==> src/rtl/mlp_core.sv <==
// mlp_core: sequential two-layer perceptron (N_IN -> N_HID ReLU -> 1 linear).
// Weights arrive over a valid/ready stream. The hidden weights are at
// h*N_IN+i and the N_HID output weights follow them. Each inference pass:
// HID (one MAC per cycle) -> OUT (one MAC per cycle) -> LOSS -> [UPD] -> DONE.
// Optional feature macro: MLP_TRAIN_EN adds the UPD state, in which the output
// weights take a shifted-gradient step after every pass.
// Ports:
//   clk_i, rst_i                      clock, synchronous active-high reset
//   wload_valid_i/ready_o, data_i     weight load stream (accepted only in IDLE)
//   start_i, x_i, target_i            pass request, packed inputs, training target
//   busy_o, done_o, weights_valid_o   status; done_o pulses once per completed pass
//   y_o, loss_o                       network output and squared error, held until next pass
module mlp_core #(
    parameter int unsigned N_IN     = 4,
    parameter int unsigned N_HID    = 8,
    parameter int unsigned X_W      = 4,
    parameter int unsigned W_W      = 8,
    parameter int unsigned H_W      = 10,
    parameter int unsigned ACC_W    = 24,
    parameter int unsigned LR_SHIFT = 8
) (
    input  logic                     clk_i,
    input  logic                     rst_i,
    input  logic                     wload_valid_i,
    output logic                     wload_ready_o,
    input  logic signed [W_W-1:0]    wload_data_i,
    input  logic                     start_i,
    input  logic [N_IN*X_W-1:0]      x_i,
    input  logic signed [ACC_W-1:0]  target_i,
    output logic                     busy_o,
    output logic                     done_o,
    output logic                     weights_valid_o,
    output logic signed [ACC_W-1:0]  y_o,
    output logic [2*ACC_W-1:0]       loss_o
);

    localparam int unsigned N_HW   = N_HID * N_IN;
    localparam int unsigned N_W    = N_HW + N_HID;
    localparam int unsigned AW     = $clog2(N_W);
    localparam int unsigned IW     = (N_IN > 1) ? $clog2(N_IN) : 1;
    localparam int unsigned JW     = (N_HID > 1) ? $clog2(N_HID) : 1;
    localparam int unsigned HP_W   = X_W + 1 + W_W;
    localparam int unsigned HS_W   = HP_W + IW + 1;
    localparam int unsigned HACC_W = (HS_W > H_W + 1) ? HS_W : H_W + 2;
    localparam int unsigned OP_W   = H_W + 1 + W_W;
    localparam int unsigned OS_W   = OP_W + JW + 1;
    localparam int unsigned SUM_W  = (OS_W > ACC_W) ? OS_W : ACC_W + 1;
    localparam int unsigned ERR_W  = ACC_W + 1;
    localparam int unsigned SQ_W   = 2 * ERR_W;
    localparam int unsigned LOSS_W = 2 * ACC_W;
`ifdef MLP_TRAIN_EN
    localparam int unsigned UP_W   = ERR_W + H_W + 1;
    localparam int unsigned UD_W   = ((UP_W > W_W) ? UP_W : W_W) + 1;
`endif

    // Saturation bounds expressed at the width of the value being clamped.
    localparam logic signed [HACC_W-1:0] H_MAX = {{(HACC_W-H_W){1'b0}}, {H_W{1'b1}}};
    localparam logic signed [SUM_W-1:0]  Y_MAX = {{(SUM_W-ACC_W+1){1'b0}}, {(ACC_W-1){1'b1}}};
    localparam logic signed [SUM_W-1:0]  Y_MIN = {{(SUM_W-ACC_W+1){1'b1}}, {(ACC_W-1){1'b0}}};
`ifdef MLP_TRAIN_EN
    localparam logic signed [UD_W-1:0]   W_MAX = {{(UD_W-W_W+1){1'b0}}, {(W_W-1){1'b1}}};
    localparam logic signed [UD_W-1:0]   W_MIN = {{(UD_W-W_W+1){1'b1}}, {(W_W-1){1'b0}}};
`endif

    typedef enum logic [2:0] {
        S_IDLE,
        S_HID,
        S_OUT,
        S_LOSS,
        S_UPD,
        S_DONE
    } state_t;

    // ReLU followed by clamp to the unsigned activation range.
    function automatic logic [H_W-1:0] relu_sat(input logic signed [HACC_W-1:0] v);
        logic [H_W-1:0] r;
        if (v[HACC_W-1])   r = '0;
        else if (v > H_MAX) r = {H_W{1'b1}};
        else                r = v[H_W-1:0];
        return r;
    endfunction

    function automatic logic signed [ACC_W-1:0] sat_acc(input logic signed [SUM_W-1:0] v);
        logic signed [ACC_W-1:0] r;
        if (v > Y_MAX)      r = Y_MAX[ACC_W-1:0];
        else if (v < Y_MIN) r = Y_MIN[ACC_W-1:0];
        else                r = v[ACC_W-1:0];
        return r;
    endfunction

`ifdef MLP_TRAIN_EN
    function automatic logic signed [W_W-1:0] sat_w(input logic signed [UD_W-1:0] v);
        logic signed [W_W-1:0] r;
        if (v > W_MAX)      r = W_MAX[W_W-1:0];
        else if (v < W_MIN) r = W_MIN[W_W-1:0];
        else                r = v[W_W-1:0];
        return r;
    endfunction
`endif

    state_t                  state;
    logic signed [W_W-1:0]   w_mem [N_W];
    logic [H_W-1:0]          h_act [N_HID];
    logic [N_IN*X_W-1:0]     x_q;
    logic signed [ACC_W-1:0] target_q;
    logic signed [ACC_W-1:0] y_q;
    logic [LOSS_W-1:0]       loss_q;
    logic [AW-1:0]           wptr;
    logic [AW-1:0]           k_idx;
    logic [IW-1:0]           i_idx;
    logic [JW-1:0]           j_idx;
    logic signed [HACC_W-1:0] hacc;
    logic signed [SUM_W-1:0] ysum;
`ifdef MLP_TRAIN_EN
    logic signed [ERR_W-1:0] err_q;
`endif

    logic [X_W-1:0]          x_sel;
    logic signed [HP_W-1:0]  hprod;
    logic signed [HACC_W-1:0] hacc_next;
    logic [AW-1:0]           wo_addr;
    logic signed [OP_W-1:0]  oprod;
    logic signed [SUM_W-1:0] ysum_next;
    logic signed [ERR_W-1:0] err_c;
    logic signed [SQ_W-1:0]  sq_c;
    logic [LOSS_W-1:0]       loss_c;
`ifdef MLP_TRAIN_EN
    logic signed [UP_W-1:0]  uprod;
    logic signed [UP_W-1:0]  ushift;
    logic signed [UD_W-1:0]  unew;
`endif

    // Datapath: hidden MAC, output MAC, error/loss and optional weight step.
    always_comb begin
        x_sel     = x_q[i_idx*X_W +: X_W];
        hprod     = HP_W'($signed({1'b0, x_sel})) * HP_W'(w_mem[k_idx]);
        hacc_next = hacc + HACC_W'(hprod);
        wo_addr   = AW'(N_HW) + AW'(j_idx);
        oprod     = OP_W'($signed({1'b0, h_act[j_idx]})) * OP_W'(w_mem[wo_addr]);
        ysum_next = ysum + SUM_W'(oprod);
        err_c     = ERR_W'(y_q) - ERR_W'(target_q);
        sq_c      = SQ_W'(err_c) * SQ_W'(err_c);
        // The square is never negative, so any set bit above LOSS_W means overflow.
        loss_c    = (|sq_c[SQ_W-1:LOSS_W]) ? {LOSS_W{1'b1}} : sq_c[LOSS_W-1:0];
`ifdef MLP_TRAIN_EN
        uprod     = UP_W'(err_q) * UP_W'($signed({1'b0, h_act[j_idx]}));
        ushift    = uprod >>> LR_SHIFT;
        unew      = UD_W'(w_mem[wo_addr]) - UD_W'(ushift);
`endif
    end

    // Control FSM, storage and registered outputs.
    always_ff @(posedge clk_i) begin
        if (rst_i) begin
            state           <= S_IDLE;
            for (int n = 0; n < int'(N_W); n++) w_mem[n] <= '0;
            for (int n = 0; n < int'(N_HID); n++) h_act[n] <= '0;
            x_q             <= '0;
            target_q        <= '0;
            y_q             <= '0;
            loss_q          <= '0;
            wptr            <= '0;
            k_idx           <= '0;
            i_idx           <= '0;
            j_idx           <= '0;
            hacc            <= '0;
            ysum            <= '0;
`ifdef MLP_TRAIN_EN
            err_q           <= '0;
`endif
            wload_ready_o   <= 1'b1;
            busy_o          <= 1'b0;
            done_o          <= 1'b0;
            weights_valid_o <= 1'b0;
            y_o             <= '0;
            loss_o          <= '0;
        end else begin
            done_o <= 1'b0;
            case (state)
                S_IDLE: begin
                    if (wload_valid_i) begin
                        w_mem[wptr] <= wload_data_i;
                        if (wptr == AW'(N_W - 1)) begin
                            wptr            <= '0;
                            weights_valid_o <= 1'b1;
                        end else begin
                            wptr <= wptr + AW'(1);
                        end
                    end
                    if (start_i && weights_valid_o) begin
                        x_q           <= x_i;
                        target_q      <= target_i;
                        hacc          <= '0;
                        ysum          <= '0;
                        k_idx         <= '0;
                        i_idx         <= '0;
                        j_idx         <= '0;
                        busy_o        <= 1'b1;
                        wload_ready_o <= 1'b0;
                        state         <= S_HID;
                    end
                end
                S_HID: begin
                    hacc  <= hacc_next;
                    k_idx <= k_idx + AW'(1);
                    if (i_idx == IW'(N_IN - 1)) begin
                        h_act[j_idx] <= relu_sat(hacc_next);
                        hacc         <= '0;
                        i_idx        <= '0;
                        if (j_idx == JW'(N_HID - 1)) begin
                            j_idx <= '0;
                            state <= S_OUT;
                        end else begin
                            j_idx <= j_idx + JW'(1);
                        end
                    end else begin
                        i_idx <= i_idx + IW'(1);
                    end
                end
                S_OUT: begin
                    ysum <= ysum_next;
                    if (j_idx == JW'(N_HID - 1)) begin
                        y_q   <= sat_acc(ysum_next);
                        j_idx <= '0;
                        state <= S_LOSS;
                    end else begin
                        j_idx <= j_idx + JW'(1);
                    end
                end
                S_LOSS: begin
                    loss_q <= loss_c;
`ifdef MLP_TRAIN_EN
                    err_q  <= err_c;
                    state  <= S_UPD;
`else
                    state  <= S_DONE;
`endif
                end
`ifdef MLP_TRAIN_EN
                S_UPD: begin
                    // Only output weights live at wo_addr; hidden weights are untouched.
                    w_mem[wo_addr] <= sat_w(unew);
                    if (j_idx == JW'(N_HID - 1)) begin
                        j_idx <= '0;
                        state <= S_DONE;
                    end else begin
                        j_idx <= j_idx + JW'(1);
                    end
                end
`endif
                S_DONE: begin
                    done_o        <= 1'b1;
                    y_o           <= y_q;
                    loss_o        <= loss_q;
                    busy_o        <= 1'b0;
                    wload_ready_o <= 1'b1;
                    state         <= S_IDLE;
                end
                default: begin
                    busy_o        <= 1'b0;
                    wload_ready_o <= 1'b1;
                    state         <= S_IDLE;
                end
            endcase
        end
    end

endmodule
==> config.mk <==
export PLATFORM = ihp-sg13g2
export DESIGN_NAME = mlp_core
export DESIGN_NICKNAME = d
export VERILOG_FILES = /design/src/rtl/mlp_core.sv
export SDC_FILE = /design/constraint.sdc
export NUM_CORES = 2
export LEC_CHECK = 0
export BUFFER_PORTS_ARGS = -buffer_cell sg13g2_buf_1
export CAP_MARGIN = 30
export CORE_MARGIN = 20
export CORE_UTILIZATION = 45
export DETAILED_ROUTE_END_ITERATION = 8
export PLACE_DENSITY_LB_ADDON = 0.2
export SYNTH_ARGS = -nofsm -noshare
export SYNTH_HDL_FRONTEND = slang
export SYNTH_SLANG_ARGS = --single-unit
==> constraint.sdc <==
create_clock -name clk_i -period 16.9 [get_ports clk_i]
set_clock_uncertainty 0.15 [all_clocks]
set_input_delay 3.38 -clock clk_i [delete_from_list [all_inputs] [get_ports clk_i]]
set_output_delay 3.38 -clock clk_i [all_outputs]
set_load 0.02 [all_outputs]
* Word-level counts from Yosys, hierarchy flattened
Memories as Yosys holds them, arrays and structs flattened. A register that Yosys moved wholly into a read port is not among the register bits. Index checks and enable logic that the tools add are counted.
Operators by class: bitwise logic cells 1, reduce and logical (&&, ||, !) cells 18, multiply operators 3, add/subtract/negate cells 8, order comparisons 3, equal/unequal tests 11, shifts and indexed selects 1, muxes and demuxes 53
Operators by type and width (count):
- 10-bit two-way mux | 6
- 25-bit by 25-bit multiplier with 50-bit output | 1
- 25-bit one-hot mux with 2 select lines | 1
- 24-bit two-way mux | 2
- 48-bit two-way mux | 1
- 16-bit two-way mux | 2
- 16-bit one-hot mux with 2 select lines | 1
- 3-bit two-way mux | 10
- 6-bit two-way mux | 5
- 25-bit by 19-bit adder with 25-bit output | 1
- 25-bit by 24-bit > comparator with 1-bit output, second input constant | 1
- 25-bit by 24-bit less-than comparator with 1-bit output, second input constant | 1
- 25-bit two-way mux | 1
- 24-bit by 24-bit subtractor with 25-bit output | 1
- 11-bit by 8-bit multiplier with 19-bit output | 1
- 16-bit by 13-bit adder with 16-bit output | 1
- 16-bit by 11-bit > comparator with 1-bit output, second input constant | 1
- 16-bit by 5-bit variable part select with 4-bit output | 1
- 1-bit two-way mux | 15
- 5-bit by 8-bit multiplier with 13-bit output | 1
- 6-bit by 1-bit adder with 6-bit output, second input constant | 2
- 3-bit one-hot mux with 4 select lines | 1
- 6-bit one-hot mux with 2 select lines | 1
- 2-bit AND reduction | 6
- 25 further kinds | 34
Storage, ports and cells: logic and storage cells 117, flip-flop bits (word level) 249, memory bits (writable) 400, memories 2, output and inout bits 76
Memory list:
- w_mem | depth 40, width 8, read ports 2, clocked after Yosys merged registers in 1, write ports 40, line 102 | logic signed [W_W-1:0] w_mem [N_W];
- h_act | depth 8, width 10, read ports 1, clocked after Yosys merged registers in 1, write ports 8, line 103 | logic [H_W-1:0] h_act [N_HID];

* Depth between registers and ports, before layout
word-level depth 10, gate-level depth with buffers 54, gate-level depth less buffers 33

* Least setup slack after synthesis
OpenSTA, ideal clock, no wires.
path type reg2reg, from register target_q[1], to register loss_q[26], cell stages (with the launch flop) 51, arrival time 5.306 ns, slack 11.320 ns, path buffers 18, cells stage by stage dfrbpq_1 -> buf_16 -> nand2b_1 -> buf_4 -> a221oi_1 -> buf_8 -> or2_1 -> buf_2 -> nand4_1 -> buf_2 -> buf_8 -> a22oi_1 -> buf_8 -> and2_1 -> buf_4 -> nor2_1 -> buf_4 -> a221oi_1 -> [... 15 more ...] -> xnor2_1 -> xnor2_1 -> buf_4 -> xnor2_1 -> and2_1 -> nand3b_1 -> buf_2 -> nor3_2 -> a221oi_1 -> o21ai_1 -> nand2b_1 -> a21o_1 -> buf_4 -> nor2b_2 -> or3_2 -> o21ai_1 -> buf_4 -> a21oi_1
On the way: word-level cells in the longest chain between the ends 4
RTL lines:
- start: declaration | line 105 | logic signed [ACC_W-1:0] target_q;
- start signal: assignment | line 192 | target_q <= target_i;
- 24-bit by 24-bit subtractor with 25-bit output * | line 141 | err_c = ERR_W'(y_q) - ERR_W'(target_q);
- 25-bit by 25-bit multiplier with 50-bit output * | line 142 | sq_c = SQ_W'(err_c) * SQ_W'(err_c);
- 2-bit OR reduction | line 144 | loss_c = (|sq_c[SQ_W-1:LOSS_W]) ? {LOSS_W{1'b1}} : sq_c[LOSS_W-1:0];
- 48-bit two-way mux * | line 144
- end signal: assignment | line 231 | loss_q <= loss_c;
- end: declaration | line 107 | logic [LOSS_W-1:0] loss_q;
Every way passes the cells marked *; elsewhere a longest branch is shown, timed or not. A chain may end at the register's enable or synchronous reset.

* Worst setup path after layout
from register target_q[0], to register loss_q[26]
The elaborated chain is that of the path after synthesis.

==> flow_metrics.tcl <==
set metrics [dict create \
    status "finished with violations" \
    violations "max-fanout violations" \
    cp.arrival_ns 8.40 \
    seq_power_share_pct 59.3 \
    cts_buffers 124 \
    synth_comb_area_leader "simple AND/OR/NAND/NOR gates" \
    clkLatencyLatePin_ns 0.38 \
    synth_xor_xnor_area_share_pct 12.5 \
    taps 0 \
    critPathSlowestCell "nor2_1" \
    wirelength_mm 418 \
    yosysWarnings 1 \
    grt_max_degree 17 \
    coreArea_um2 354000 \
    hold_path_class "register to register" \
    crit_path_end_kind "register" \
    synthMuxAreaShare_pct 10.5 \
    row_count 157 \
    viasPerCell 6.90 \
    cts.path.max_buffers 3 \
    p_comb_share_pct 2.7 \
    clk_pin_slew_ns 0.03 \
    routedWlPerCell_um 34.3 \
    period_needed_ns 8.33 \
    netlist_area_um2 160000 \
    grt_first_pass_wirelength_mm 609 \
    cts_root_buf "buf_16" \
    powerDensity_nw_per_um2 28.3 \
    setup_tns_ns 0 \
    critPathMaxFanout 8 \
    ys_seq_area_share_pct 26.0 \
    holdWs_ns 0.131 \
    drc_errors 0 \
    portBuffers 127 \
    fp.dieH_um 637 \
    grt_setup_unrepaired "false" \
    wl_metal4_mm 40.8 \
    num-fill-cells 21700 \
    cts_htree_levels 4 \
    gp_congestion 0.602 \
    crit_family "compound AO/OA/AOI/OAI gates" \
    dr.pass1.iters 5 \
    tightest_slew_ns 1.36 \
    crit_required_ns 16.97 \
    ys_types 45 \
    synthToLayoutAreaGrowth_pct 1.46 \
    worstPathBufferInverterCount 4 \
    start_kind "register" \
    synth.avg_cell_area_um2 13.4 \
    yosys.area_share.simple_pct 23.4 \
    final_layout_size_suffix_gt1_share_pct 1.76 \
    worstSetupPathType "register to register" \
    swShare_pct 15.7 \
    drt_iter0_drc 7015 \
    cap_violations 0 \
    synth_top_area_share_pct 26.0 \
    cts_tree "built" \
    grt_usage_pct 12.8 \
    drt-metal2-wl_mm 195 \
    antenna_found_initial 0 \
    p_leak_nw 12600 \
    slowest_delay_ns 0.66 \
    synth_ff_type "dfrbpq_1" \
    ctsResizeCount 0 \
    fin_nets 12200 \
    total_power_mw 4.61 \
    drt.antenna.violating_nets 0 \
    setup_violations 0 \
    die_w_um 637 \
    synth_area_leaders "dfrbpq_1 26%, xnor2_1 9.3%, nand2_1 7.2%, o21ai_1 6.4%, mux2_1 5.8%" \
    syn_inst 12000 \
    overflow 0 \
    hpwl_mm 345 \
    grt_pass1_vias 80600 \
    cts_sinks 850 \
    synth_top_area_cell "dfrbpq_1" \
    cts_setup_buffers 0 \
    synth_compound_area_share_pct 16.8 \
    p_int_mw 3.88 \
    yosys_register_bits 850 \
    layout_worst_path_cycle_share_pct 49.3 \
    hold_viol 0 \
    irDropWorstVdd_mv 1.67 \
    dieArea_um2 406000 \
    clockPowerShare_pct 38.0 \
    drv_fanout 1 \
    fmax_mhz 120 \
    ctsHoldBuffers 0 \
    drv_slew 0 \
    start_util_pct 45.3 \
    ioPinCount 128 \
    power.switching_mw 0.723 \
    wl_metal3_mm 179 \
    vias 84100 \
    slew_headroom_pct 45.8 \
]
==> through the flow <==
stage / utilization [%] / setup WS, ns / area (um2) / std cells
2_1_floorplan: - / 11.32 / 167000 / 12900
3_3_place_gp: 44.3 / 8.70 / 157000 / 12100
3_5_place_dp: 44.3 / 8.64 / 157000 / 12100
4_1_cts: 46.0 / 8.62 / 163000 / 12200
5_1_grt: 46.0 / 7.83 / 163000 / 12200
6_report: 46.0 / 8.57 / 163000 / 12200
==> final timing paths <==
path / start / end / slack [ns] / cells past startpoint
worst max register to register: target_q[0] / loss_q[26] / 8.57 / 34
worst min register to register: h_act[1][1] / h_act[1][1] / 0.13 / 2
worst min-delay path: h_act[1][1] / h_act[1][1] / 0.13 / 2
worst max-delay path: target_q[0] / loss_q[26] / 8.57 / 34
==> per-layer routing <==
metal / share of wire (%) / track usage (%)
Metal2: 47 / 29.6
Metal3: 43 / 20.1
Metal4: 9.7 / 2.20
Metal5: 0.85 / 0.204
==> sequential cells by signal (all words and copies together) (netlist names), 24 cells and up, named ones only <==
register  count
w_mem       512
loss_o       48
ysum         25
y_o          24
target_q     24
y_q          24
h_act        80
loss_q       48
==> power groups by stage <==
stage	Clock [mW]	Combinational, mW	Sequential [mW]
after floorplan	0	0.0845	2.76
after global placement	0	0.119	2.76
after detailed placement	0	0.120	2.76
after CTS	1.76	0.120	2.73
after global routing	1.84	0.136	2.73
final	1.75	0.123	2.74
==> worst min-delay path, stage by stage, from the launching register on <==
cell and delay (ns):
dfrbpq_1 0.17, nand2_1 0.04, o21ai_1 0.04
==> synthesized netlist by cell type, types with 43 or more instances <==
cell / n
buf_8: 91
nand3_1: 311
dfrbpq_1: 850
a22oi_1: 223
xor2_1: 345
nand2b_1: 205
and3_1: 67
nand4_1: 125
nor2b_1: 316
or3_1: 59
nor4_1: 97
nand3b_1: 43
and2_1: 203
a21oi_1: 876
o21ai_1: 1139
buf_1: 1021
mux4_1: 198
buf_4: 220
nor3_1: 272
a221oi_1: 216
inv_1: 175
a21o_1: 220
buf_2: 389
or2_1: 128
nand2_1: 1587
mux2_1: 511
xnor2_1: 1032
nor2_1: 942
==> cell usage in the layout (no fill, tap or decap), drive strengths merged, types with 60 or more instances in the layout <==
master and instances:
nand3 311, a21o 221, xor2 345, buf 1065, tiehi 850, nor4 106, a21oi 899, dfrbpq 850
a22oi 223, nand2b 206, mux2 511, o21ai 1139, nand4 125, nor2 954, inv 178, and2 204
or3 60, nor3 284, and3 70, nor2b 323, a221oi 216, nand2 1600, xnor2 1032, or2 128
mux4 198
==> area by class of cell <==
cell class	count	area [um2]	share of cell area, %
Tie cell	850	6170	3.79
Clock inverter	2	12.7	0.00780
Multi-Input combinational cell	9249	101000	62.2
Clock buffer	130	5880	3.61
Sequential cell	850	41600	25.6
Timing Repair Buffer	935	6790	4.17
Antenna cell	2	10.9	0.00669
Inverter	176	960	0.590
==> logic make-up after synthesis <==
| logic type | Yosys count |
|---|---|
| and+or+nand+nor | 4465 |
| buffers and inverters | 1904 |
| muxes | 709 |
| DFF | 850 |
| xor gates and xnor gates | 1377 |
| other | 1 |
| AOI/OAI and AO/OA | 2698 |
(Power assumes the default switching activity.)
